<file path="config.mk">
export PLATFORM = asap7
export DESIGN_NAME = multi_threshold_tracker
export DESIGN_NICKNAME = d
export VERILOG_FILES = /design/src/rtl/multi_threshold_tracker.sv
export SDC_FILE = /design/constraint.sdc
export NUM_CORES = 1
export LEC_CHECK = 0
export BUFFER_PORTS_ARGS = -buffer_cell BUFx2_ASAP7_75t_R
export CORE_UTILIZATION = 63
export CORNER = BC
export CTS_BUF_LIST = BUFx8_ASAP7_75t_R BUFx16f_ASAP7_75t_R
export CTS_CLUSTER_SIZE = 12
export DETAILED_ROUTE_END_ITERATION = 16
export HOLD_SLACK_MARGIN = 12.0
export PLACE_DENSITY = 0.89
export SYNTH_ARGS = -nofsm -noshare
export SYNTH_HDL_FRONTEND = slang
export SYNTH_SLANG_ARGS = --single-unit
</file>
<file path="constraint.sdc">
# times in ps, capacitances in fF
create_clock -name clk -period 610 [get_ports clk]
set_input_delay 122 -clock clk [delete_from_list [all_inputs] [get_ports clk]]
set_output_delay 122 -clock clk [all_outputs]
set_load 0.5 [all_outputs]
</file>
<file path="src/rtl/multi_threshold_tracker.sv">
// multi_threshold_tracker
//   Per-channel hysteretic threshold tracker with a first-crossing arbiter.
//   Each channel moves NEVER -> ABOVE on a sample strictly above thresh_hi_i.
//   It falls ABOVE -> BELOW on a sample strictly below the effective low
//   threshold, which is min(thresh_lo_i, thresh_hi_i). It re-enters ABOVE
//   from BELOW on a sample above thresh_hi_i. A saturating counter tracks
//   the valid samples seen since the channel was last ABOVE.
//
// Optional feature macro: THRESHOLD_PEAK_EN (adds peak_o, per-channel max
// sample while ABOVE).
//
// Ports
//   clk, rst_n                 clock, asynchronous active-low reset
//   clr_i                      synchronous clear of all tracking state (wins over valid_i)
//   valid_i                    all channels carry a new sample
//   signal_i                   packed samples, channel k at [k*DW +: DW]
//   thresh_hi_i / thresh_lo_i  rising / falling thresholds
//   above_o                    per-channel ABOVE state
//   threshold_reached_o        sticky, set on first rising crossing
//   samples_since_threshold_o  per-channel saturating count, [k*COUNT_BITS +: COUNT_BITS]
//   crossing_o                 one-cycle pulse per rising crossing
//   peak_o                     (THRESHOLD_PEAK_EN only) per-channel peak sample
//   first_valid_o, first_ch_o  sticky first-crossing channel index
module multi_threshold_tracker #(
  parameter int CHANNELS   = 4,
  parameter int DW         = 16,
  parameter int COUNT_BITS = 16,
  parameter int CH_BITS    = (CHANNELS > 1) ? $clog2(CHANNELS) : 1
) (
  input  logic                           clk,
  input  logic                           rst_n,
  input  logic                           clr_i,
  input  logic                           valid_i,
  input  logic [CHANNELS*DW-1:0]         signal_i,
  input  logic [DW-1:0]                  thresh_hi_i,
  input  logic [DW-1:0]                  thresh_lo_i,
  output logic [CHANNELS-1:0]            above_o,
  output logic [CHANNELS-1:0]            threshold_reached_o,
  output logic [CHANNELS*COUNT_BITS-1:0] samples_since_threshold_o,
  output logic [CHANNELS-1:0]            crossing_o,
`ifdef THRESHOLD_PEAK_EN
  output logic [CHANNELS*DW-1:0]         peak_o,
`endif
  output logic                           first_valid_o,
  output logic [CH_BITS-1:0]             first_ch_o
);

  typedef enum logic [1:0] {
    ST_NEVER = 2'd0,
    ST_ABOVE = 2'd1,
    ST_BELOW = 2'd2
  } trk_state_e;

  trk_state_e            state_p1 [CHANNELS];
  trk_state_e            state_nxt[CHANNELS];
  logic [COUNT_BITS-1:0] cnt_p1   [CHANNELS];
  logic [COUNT_BITS-1:0] cnt_nxt  [CHANNELS];
  logic [DW-1:0]         samp     [CHANNELS];
  logic [CHANNELS-1:0]   reached_p1, reached_nxt;
  logic [CHANNELS-1:0]   cross_p1, cross_nxt;
  logic                  first_vld_p1, first_vld_nxt;
  logic [CH_BITS-1:0]    first_ch_p1, first_ch_nxt;
  logic [DW-1:0]         lo_eff;
`ifdef THRESHOLD_PEAK_EN
  logic [DW-1:0]         peak_p1  [CHANNELS];
  logic [DW-1:0]         peak_nxt [CHANNELS];
`endif

  // Counter stops at all-ones instead of wrapping.
  function automatic logic [COUNT_BITS-1:0] sat_inc(input logic [COUNT_BITS-1:0] c);
    return (&c) ? c : c + 1'b1;
  endfunction

  // An inverted threshold pair collapses to a single threshold at hi.
  function automatic logic [DW-1:0] eff_low(input logic [DW-1:0] hi, input logic [DW-1:0] lo);
    return (lo <= hi) ? lo : hi;
  endfunction

  for (genvar g = 0; g < CHANNELS; g++) begin : g_ch
    assign samp[g] = signal_i[g*DW +: DW];
    assign above_o[g] = (state_p1[g] == ST_ABOVE);
    assign samples_since_threshold_o[g*COUNT_BITS +: COUNT_BITS] = cnt_p1[g];
`ifdef THRESHOLD_PEAK_EN
    assign peak_o[g*DW +: DW] = peak_p1[g];
`endif
  end

  // ---- stage p0: per-channel next state, count and crossing ----
  always_comb begin
    lo_eff        = eff_low(thresh_hi_i, thresh_lo_i);
    reached_nxt   = reached_p1;
    cross_nxt     = '0;
    first_vld_nxt = first_vld_p1;
    first_ch_nxt  = first_ch_p1;
    for (int k = 0; k < CHANNELS; k++) begin
      state_nxt[k] = state_p1[k];
      cnt_nxt[k]   = cnt_p1[k];
`ifdef THRESHOLD_PEAK_EN
      peak_nxt[k]  = peak_p1[k];
`endif
      if (valid_i) begin
        case (state_p1[k])
          ST_NEVER: begin
            cnt_nxt[k] = '0;
            if (samp[k] > thresh_hi_i) begin
              state_nxt[k]   = ST_ABOVE;
              cross_nxt[k]   = 1'b1;
              reached_nxt[k] = 1'b1;
`ifdef THRESHOLD_PEAK_EN
              peak_nxt[k]    = samp[k];
`endif
            end
          end
          ST_ABOVE: begin
            // The sample that drops the channel out of ABOVE is the first one counted.
            if (samp[k] < lo_eff) begin
              state_nxt[k] = ST_BELOW;
              cnt_nxt[k]   = sat_inc('0);
            end else begin
              cnt_nxt[k]   = '0;
`ifdef THRESHOLD_PEAK_EN
              if (samp[k] > peak_p1[k]) peak_nxt[k] = samp[k];
`endif
            end
          end
          ST_BELOW: begin
            if (samp[k] > thresh_hi_i) begin
              state_nxt[k] = ST_ABOVE;
              cnt_nxt[k]   = '0;
              cross_nxt[k] = 1'b1;
`ifdef THRESHOLD_PEAK_EN
              peak_nxt[k]  = samp[k];
`endif
            end else begin
              cnt_nxt[k]   = sat_inc(cnt_p1[k]);
            end
          end
          default: begin
            state_nxt[k] = ST_NEVER;
            cnt_nxt[k]   = '0;
          end
        endcase
      end
    end
    // Scan downwards so the lowest-indexed crossing channel is the one kept.
    if (!first_vld_p1) begin
      for (int k = CHANNELS - 1; k >= 0; k--) begin
        if (cross_nxt[k]) begin
          first_vld_nxt = 1'b1;
          first_ch_nxt  = CH_BITS'(k);
        end
      end
    end
  end

  // ---- stage p1: registered state and outputs ----
  always_ff @(posedge clk or negedge rst_n) begin
    if (!rst_n) begin
      for (int k = 0; k < CHANNELS; k++) begin
        state_p1[k] <= ST_NEVER;
        cnt_p1[k]   <= '0;
`ifdef THRESHOLD_PEAK_EN
        peak_p1[k]  <= '0;
`endif
      end
      reached_p1   <= '0;
      cross_p1     <= '0;
      first_vld_p1 <= 1'b0;
      first_ch_p1  <= '0;
    end else if (clr_i) begin
      for (int k = 0; k < CHANNELS; k++) begin
        state_p1[k] <= ST_NEVER;
        cnt_p1[k]   <= '0;
`ifdef THRESHOLD_PEAK_EN
        peak_p1[k]  <= '0;
`endif
      end
      reached_p1   <= '0;
      cross_p1     <= '0;
      first_vld_p1 <= 1'b0;
      first_ch_p1  <= '0;
    end else begin
      for (int k = 0; k < CHANNELS; k++) begin
        state_p1[k] <= state_nxt[k];
        cnt_p1[k]   <= cnt_nxt[k];
`ifdef THRESHOLD_PEAK_EN
        peak_p1[k]  <= peak_nxt[k];
`endif
      end
      reached_p1   <= reached_nxt;
      cross_p1     <= cross_nxt;
      first_vld_p1 <= first_vld_nxt;
      first_ch_p1  <= first_ch_nxt;
    end
  end

  assign threshold_reached_o = reached_p1;
  assign crossing_o          = cross_p1;
  assign first_valid_o       = first_vld_p1;
  assign first_ch_o          = first_ch_p1;

endmodule

</file>
Word level (Yosys, flattened, before mapping)

Index checks and enable logic that the tools add are counted.

Add/sub/neg operators: 4
Order comparisons: 9
Equality and inequality tests: 21
Mux-type cells: 77
Reductions and logical operators: 35

Operator list:

| cell                                          | number |
|---|---|
| 2-to-1 mux 16 bit                             | 13 |
| case mux 16 bit (2 select lines)              | 4 |
| adder 16 x 1 -> 16 bit, second input constant | 4 |
| greater-than comparator 16 bit                | 4 |
| < comparator 16 bit                           | 4 |
| 2-to-1 mux 64 bit                             | 1 |
| AND reduction 16 bit                          | 4 |
| 2-to-1 mux 2 bit                              | 18 |
| 2-to-1 mux 1 bit                              | 34 |
| AND reduction 3 bit                           | 8 |
| nonzero test 2 bit                            | 9 |
| <= comparator 16 bit                          | 1 |
| != test 4 bit, second input constant          | 4 |
| case mux 2 bit (2 select lines)               | 4 |
| != test 3 x 1 -> 1 bit, second input constant | 4 |
| != test 3 x 2 -> 1 bit, second input constant | 4 |
| AND reduction 2 bit                           | 5 |
| == test 2 x 1 -> 1 bit, second input constant | 4 |
| == test 2 bit, second input constant          | 4 |
| logical NOT 2 bit                             | 4 |
| 2-to-1 mux 4 bit                              | 2 |
| 2-to-1 mux 8 bit                              | 1 |
| OR reduction 2 bit                            | 4 |
| nonzero test 5 bit                            | 1 |
| != test 2 bit, second input constant          | 1 |

Register bits after elaboration: 83
Input port bits: 100
Output and inout port bits: 79
Word-level logic and storage cells: 161

Depth between registers and ports, before layout

Gate-level depths: netlist of the first run.

Depth in word-level cells: 10
Depth in mapped cells: 16
Gate-level depth less buffers: 12

Least setup slack after synthesis of the first run

Ideal clock, no wire load.

Path kind: input-to-reg
Start point: input thresh_hi_i[3]
End point: register state_p1[0] in the netlist's numbering
Setup time: 14.9 ps
Arrival time: 440.9 ps
Slack: 154.2 ps
Cell stages on the path: 15
Buffers on the path: 3
Cells stage by stage: BUFx3 XNOR2x1 OA211x2 AO22x1 AO221x1 AO21x1 BUFx6f BUFx12f AOI21x1 XNOR2x2 OR5x1 OA211x2 OA211x2 OA211x2 NOR2x2

Cells in the longest elaborated chain, start to end: 5

RTL lines:

| item                             | RTL line | text |
|---|---|---|
| start, declared                  | 35       | `input logic [DW-1:0] thresh_hi_i,` |
| <= comparator 16 bit             | 76       | `return (lo <= hi) ? lo : hi;` |
| 2-to-1 mux 16 bit                | 76       |  |
| < comparator 16 bit              | 116      | `if (samp[k] < lo_eff) begin` |
| != test 3 x 2 -> 1 bit (no line) | --       |  |
| AND reduction 3 bit (no line) *  | --       |  |
| end signal, assigned by index    | 184      | `state_p1[k] <= state_nxt[k];` |
| end, declared                    | 54       | `trk_state_e state_p1 [CHANNELS];` |

Mark *: on every way between the ends. The rest lies on a longest branch, timed or not.
A chain may end at the register's enable or synchronous reset.

Worst setup path after layout of the first run

Start point: input thresh_hi_i[13]
End point: register state_p1[0] in the netlist's numbering

The elaborated chain is that of the path after synthesis.

==> results.py, run 1 <==
metrics = {
    "global_routing": {
        "grt_max_degree": 63,
        "grt_pass1_vias": 9865,
        "grt_pass1_wl_mm": 4.59,
        "grt_overflow": 0,
        "track_usage_pct": 12.9,
    },
    "logic_synthesis": {
        "synth_area_um2": 129,
        "yosys.area.top_type_share_pct": 24.4,
        "synth.avg_cell_area_um2": 0.124,
        "yosys-top-cells-area": "DFFASRHQNx1 24%, XNOR2x2 7.8%, OA211x2 5.5%, AO21x1 5.4%, INVx1 5.1%",
        "yosys.area.top_type": "DFFASRHQNx1",
        "synth_warnings": 1,
        "yosysSeqAreaShare_pct": 24.4,
        "synth_cells": 1039,
        "ys_ff_latch": 83,
        "synth_most_common_cell": "INVx1",
        "synth-main-ff-cell": "DFFASRHQNx1",
        "ys_async_sr_fraction_pct": 100,
        "synthTopCellsByCount": "151 x INVx1, 83 x DFFASRHQNx1, 79 x AO21x1, 64 x OA21x2, 63 x XNOR2x2",
        "yosysUniqueCellTypes": 49,
    },
    "cts": {
        "ctsHoldBuffers": 0,
        "path_clk_slew_ps": 13,
        "cts.repair.resized": 0,
        "clock_latency_ps": 42,
        "cts_sinks": 83,
        "cts_tree": "done",
        "ctsRootBufferMaster": "BUFx8",
        "cts.path.max_buffers": 2,
        "cts_setup_buffers": 0,
        "htree_levels": 3,
        "cts_buffers": 9,
    },
    "placement": {
        "gp_congestion": 0.605,
        "hpwl_mm": 2.35,
        "portBuffers": 178,
        "dp.cells": 1357,
    },
    "drt": {
        "routedWlPerCell_um": 2.10,
        "wirelength_mm": 2.89,
        "wl_m2_um": 932,
        "dr_total_vias": 10700,
        "drt_iter0_markers": 286,
        "post-route-drc-count": 0,
        "wl_m3_mm": 1.44,
        "antenna_left": 0,
        "dr_wl_m4_um": 398,
        "drt_first_pass_iters": 4,
        "viasPerCell": 7.79,
    },
    "setup_path": {
        "cp.arrival_ps": 526,
        "crit_type": "in2reg",
        "path_delay_family": "compound AO/OA/AOI/OAI gates",
        "cp_max_fo": 19,
        "crit_chain": "BUFx2 -> INVx1 -> OA211x2 -> AND3x2 -> AOI221x1 -> OA211x2 -> AOI21x1 -> XNOR2x2 -> OR5x1 -> OA211x2 -> OA211x2 -> OA211x2 -> NOR2x2",
        "crit_slowest_cell": "OA211x2",
        "path_buf_inv": 2,
        "cp_common_cell": "OA211x2",
        "crit_path_end_kind": "register",
        "slowest_delay_ps": 60,
        "startpoint_type": "input pin",
        "worstPathRequired_ps": 636,
    },
    "layout": {
        "drive_above_1_share_pct": 41.2,
        "multi_input_area_um2": 86.2,
        "n_antenna_cell": 0,
        "syn_to_final_growth_pct": 13.7,
        "seqCellArea_um2": 31.5,
        "fin_nets": 1364,
        "fin_util_pct": 73.2,
        "final_cells": 1373,
        "fillers": 1091,
    },
    "floorplan": {
        "io_pins": 179,
        "chipWidth_um": 16.3,
        "die-area_um2": 266,
        "die_h_um": 16.3,
        "std_cell_rows": 52,
        "coreArea_um2": 200,
        "start_util_pct": 64.3,
    },
    "sta": {
        "tns_ps": 0,
        "slew_violations": 0,
        "min_period_over_period_pct": 81.9,
        "fin_worst_skew_ps": 3.23,
        "setup_viol_count_final": 0,
        "relSlewSlack_pct": 46.3,
        "timing_hold_violations_final": 0,
        "fmax_ghz": 2.00,
        "worst_pin_slew_ps": 172,
        "rsz0062_at_grt": "false",
        "fin_crit_ps": 500,
    },
    "power_and_ir_drop": {
        "p_per_area_mw_per_mm2": 3940,
        "irDropWorstVdd_mv": 1.81,
        "power_leakage_nw": 83.1,
    },
    "status": {
        "outcome": "completed",
    },
    "min_path": {
        "holdCritPathClass": "reg2reg",
    },
    "job": {
        "drv_cap": 0,
    },
}
cells in the final DEF, fill, tap and decap left out, types with 3 or more instances in the layout:
cell type	synthesis	layout
BUFx2	30	178
INVx1	151	152
DFFASRHQNx1	83	83
TIEHIx1	1	83
AO21x1	79	79
OA21x2	64	64
XNOR2x2	63	63
OA211x2	61	61
NOR2x1	44	44
OAI21x1	42	42
OR3x1	41	41
AND2x2	38	38
MAJx2	36	36
OR2x2	34	34
NAND2x1	33	33
AND3x1	25	25
AOI21x1	25	25
AO22x1	24	24
OR4x1	19	19
AOI22x1	15	15
AO32x1	14	14
AO221x1	12	12
AND4x1	11	11
BUFx8	0	11
XNOR2x1	9	9
OR5x1	8	8
XOR2x2	7	7
OAI22x1	7	7
AO31x2	6	6
AND5x1	5	5
AOI221x1	5	5
INVx2	2	4
NAND3x1	4	4
AO211x2	4	4
AOI211x1	3	3
NOR3x1	3	3
cells by family (layout without fill, tap and decap cells):
family,count (synthesis),count (layout),synth area share [%]
adders and majority gates,36,36,3.67
xor gates and xnor gates,79,79,9.94
and+or+nand+nor,269,269,19.5
buffers and inverters,201,349,8.62
other,1,83,0.0340
AOI/OAI and AO/OA,370,370,33.9
DFF,83,83,24.4
final timing paths:
path,from,end,slack (ps),cells after the start
setup / recovery,thresh_hi_i[13],state_p1[0],110,13
hold / removal,samples_since_threshold_o[26],samples_since_threshold_o[26],41,1
setup reg to reg,samples_since_threshold_o[32],samples_since_threshold_o[43],187,12
hold reg to reg,samples_since_threshold_o[26],samples_since_threshold_o[26],41,1
max in group asynchronous,rst_n,samples_since_threshold_o[24],422,2
min in group asynchronous,rst_n,samples_since_threshold_o[40],90,1
routing by layer:
layer	vias to the layer above	GRT usage, %	part of all wire [%]
M1	4049	-	-
M2	5715	29.3	32
M3	832	26.7	50
M4	98	3.31	14
M5	2	3.80	4.0
M6	2	0	0
M7	-	0	0
layout make-up:
class / instances / share of cell area (%)
Clock buffer: 11 / 1.31
Clock inverter: 5 / 0.229
Inverter: 153 / 4.59
Multi-Input combinational cell: 754 / 58.8
Sequential cell: 83 / 21.5
Tap cell: 104 / 2.07
Tie cell: 83 / 2.48
Timing Repair Buffer: 180 / 8.98
stage by stage:
step,hold slack [ps],setup slack (ps),power (mW),area (µm²)
after global routing,41.8,103,0.595,146
after detailed placement,40.6,76.8,0.420,144
final,40.7,110,0.577,146
after CTS,40.9,118,0.577,146
after global placement,39.9,82.6,0.417,144
after floorplan,38.7,154,0.369,132
state kept, by name, indices dropped and copies added (netlist names):
signal,flops
samples_since_threshold_o,64
state_p1,8
crossing_o,4
threshold_reached_o,4
first_ch_o,2
first_valid_o,1
power breakdown:
part,switching (mW),leakage [nW],internal (mW)
Clock,0.0734,1.89,0.0848
Combinational,0.136,72.7,0.137
Sequential,0.0114,8.46,0.135
(Power assumes the default switching activity.)
==> run 2: changes to the inputs <==
--- a/config.mk
+++ b/config.mk
@@ -6,13 +6,13 @@
 export NUM_CORES = 1
 export LEC_CHECK = 0
 export BUFFER_PORTS_ARGS = -buffer_cell BUFx2_ASAP7_75t_R
-export CORE_UTILIZATION = 63
+export CORE_UTILIZATION = 58
 export CORNER = BC
 export CTS_BUF_LIST = BUFx8_ASAP7_75t_R BUFx16f_ASAP7_75t_R
 export CTS_CLUSTER_SIZE = 12
 export DETAILED_ROUTE_END_ITERATION = 16
 export HOLD_SLACK_MARGIN = 12.0
-export PLACE_DENSITY = 0.89
+export PLACE_DENSITY = 0.83
 export SYNTH_ARGS = -nofsm -noshare
 export SYNTH_HDL_FRONTEND = slang
 export SYNTH_SLANG_ARGS = --single-unit
==> constraint.sdc (replaced) <==
# times in ps, capacitances in fF
create_clock -name clk -period 475 [get_ports clk]
set_input_delay 95 -clock clk [delete_from_list [all_inputs] [get_ports clk]]
set_output_delay 95 -clock clk [all_outputs]
set_load 0.5 [all_outputs]
==> run 2 against run 1 <==
  * Die area rose by 7.6%
  * Clock power rose by 23%
  * Sequential share of layout area fell by 0.30 points
  * Critical path type unchanged
  * Worst hold slack improved by 0.25 ps
  * Largest cell class unchanged
  * Global-route usage fell by 0.55 points
  * Combinational power rose by 32%
==> results.py, run 2 (synthesis results as in run 1) <==
metrics = {
    "status": {
        "outcome": "completed",
    },
    "drt": {
        "viasPerCell": 7.70,
        "wirelength_mm": 2.98,
        "drt_iter0_markers": 242,
        "post-route-drc-count": 0,
        "drt_first_pass_iters": 4,
        "routedWlPerCell_um": 2.13,
        "dr_total_vias": 10800,
        "antenna_left": 0,
    },
    "sta": {
        "hold_ws_ps": 41.0,
        "fin_worst_skew_ps": 2.82,
        "fmax_ghz": 2.39,
        "relSlewSlack_pct": 39.0,
        "rsz0062_at_grt": "false",
        "setup_viol_count_final": 0,
        "worst_pin_slew_ps": 195,
        "min_period_over_period_pct": 87.9,
        "timing_hold_violations_final": 0,
        "tns_ps": 0,
        "slew_violations": 0,
        "fin_crit_ps": 418,
    },
    "cts": {
        "clock_latency_ps": 42,
        "ctsRootBufferMaster": "BUFx8",
        "cts_setup_buffers": 0,
        "htree_levels": 3,
        "path_clk_slew_ps": 14,
        "ctsHoldBuffers": 0,
        "cts.repair.resized": 0,
        "cts_sinks": 83,
        "cts_tree": "done",
        "cts_buffers": 9,
        "cts.path.max_buffers": 2,
    },
    "setup_path": {
        "cp.arrival_ps": 444,
        "crit_path_end_kind": "register",
        "worstPathRequired_ps": 502,
        "crit_type": "in2reg",
        "startpoint_type": "input pin",
        "cp_max_fo": 13,
    },
    "floorplan": {
        "chipWidth_um": 16.9,
        "io_pins": 179,
        "std_cell_rows": 54,
        "die_h_um": 16.9,
        "die-area_um2": 286,
        "start_util_pct": 59.5,
        "coreArea_um2": 217,
    },
    "power_and_ir_drop": {
        "power_leakage_nw": 84.7,
        "p_per_area_mw_per_mm2": 4990,
        "irDropWorstVdd_mv": 2.11,
    },
    "global_routing": {
        "track_usage_pct": 12.4,
        "grt_pass1_wl_mm": 4.70,
        "grt_max_degree": 57,
        "grt_overflow": 0,
        "grt_pass1_vias": 9847,
    },
    "min_path": {
        "holdCritPathClass": "reg2reg",
    },
    "layout": {
        "final_common_cell": "BUFx2",
        "largest_reg_flops": 64,
        "final_cells": 1401,
        "fin_nets": 1388,
        "drive_above_1_share_pct": 42.3,
        "fillers": 1230,
        "n_antenna_cell": 0,
        "layout_common_cells": "178 x BUFx2, 152 x INVx1, 83 x DFFASRHQNx1, 83 x TIEHIx1, 79 x AO21x1",
        "syn_to_final_growth_pct": 15.3,
        "fin_util_pct": 68.6,
    },
    "placement": {
        "portBuffers": 178,
        "gp_congestion": 0.602,
        "dp.cells": 1385,
        "hpwl_mm": 2.45,
    },
    "job": {
        "drv_cap": 0,
    },
}
run 2: changes by cell type in the layout (fill, tap and decap cells not counted):
cell   before  now
INVx5       1    2
BUFx3       2   26
BUFx8      11    9
INVx3       1    0
INVx4       0    2
run 2: report_power, final:
part | internal [mW] | switching [mW] | leakage (nW)
Clock | 0.0933 | 0.101 | 1.74
Combinational | 0.182 | 0.177 | 74.5
Sequential | 0.173 | 0.0144 | 8.46
Total | 0.448 | 0.292 | 84.7
run 2: metal layers:
layer,wire length (µm),global-route usage (%)
M2,1010,28.4
M3,1490,25.4
M4,374,3.06
M5,107,3.46
M6,0,0
M7,0,0
run 2: per-stage QoR:
| stage | power (mW) | cell area, µm² | worst slack [ps] |
|---|---|---|---|
| final | 0.740 | 148 | 57.3 |
| after global routing | 0.762 | 148 | 50.5 |
| after CTS | 0.739 | 148 | 62.8 |
| after detailed placement | 0.547 | 146 | 19.8 |
| after global placement | 0.544 | 146 | 23.7 |
| after floorplan | 0.473 | 132 | 46.2 |
run 2: layout make-up:
type | count | area, µm² | share of cell area (%)
clock buffer | 9 | 1.57 | 1.06
tie | 83 | 3.63 | 2.44
multi-input combinational | 754 | 86.2 | 58.0
inverter | 153 | 6.72 | 4.53
sequential | 83 | 31.5 | 21.2
timing repair buffer | 204 | 15.3 | 10.3
clock inverter | 7 | 0.539 | 0.363
tap | 108 | 3.15 | 2.12
run 2: path summary, 6_finish.rpt:
check | startpoint | end | slack, ps | depth (start not counted)
worst max register to register | samples_since_threshold_o[32] | samples_since_threshold_o[42] | 79 | 12
worst max-delay path | thresh_hi_i[9] | state_p1[0] | 57 | 13
worst min register to register | samples_since_threshold_o[57] | samples_since_threshold_o[57] | 41 | 1
worst min-delay path | samples_since_threshold_o[57] | samples_since_threshold_o[57] | 41 | 1
max in group asynchronous | rst_n | samples_since_threshold_o[15] | 286 | 2
min in group asynchronous | rst_n | samples_since_threshold_o[38] | 83 | 1
run 2: worst max-delay path, cell delays in order:
cell and delay [ps]:
BUFx2 16, INVx1 16, OA211x2 27, AO221x1 28, AOI221x1 44, OA211x2 54
AOI21x1 23, XNOR2x2 29, OR5x1 30, OA211x2 23, OA211x2 25, OA211x2 26
NOR2x2 7
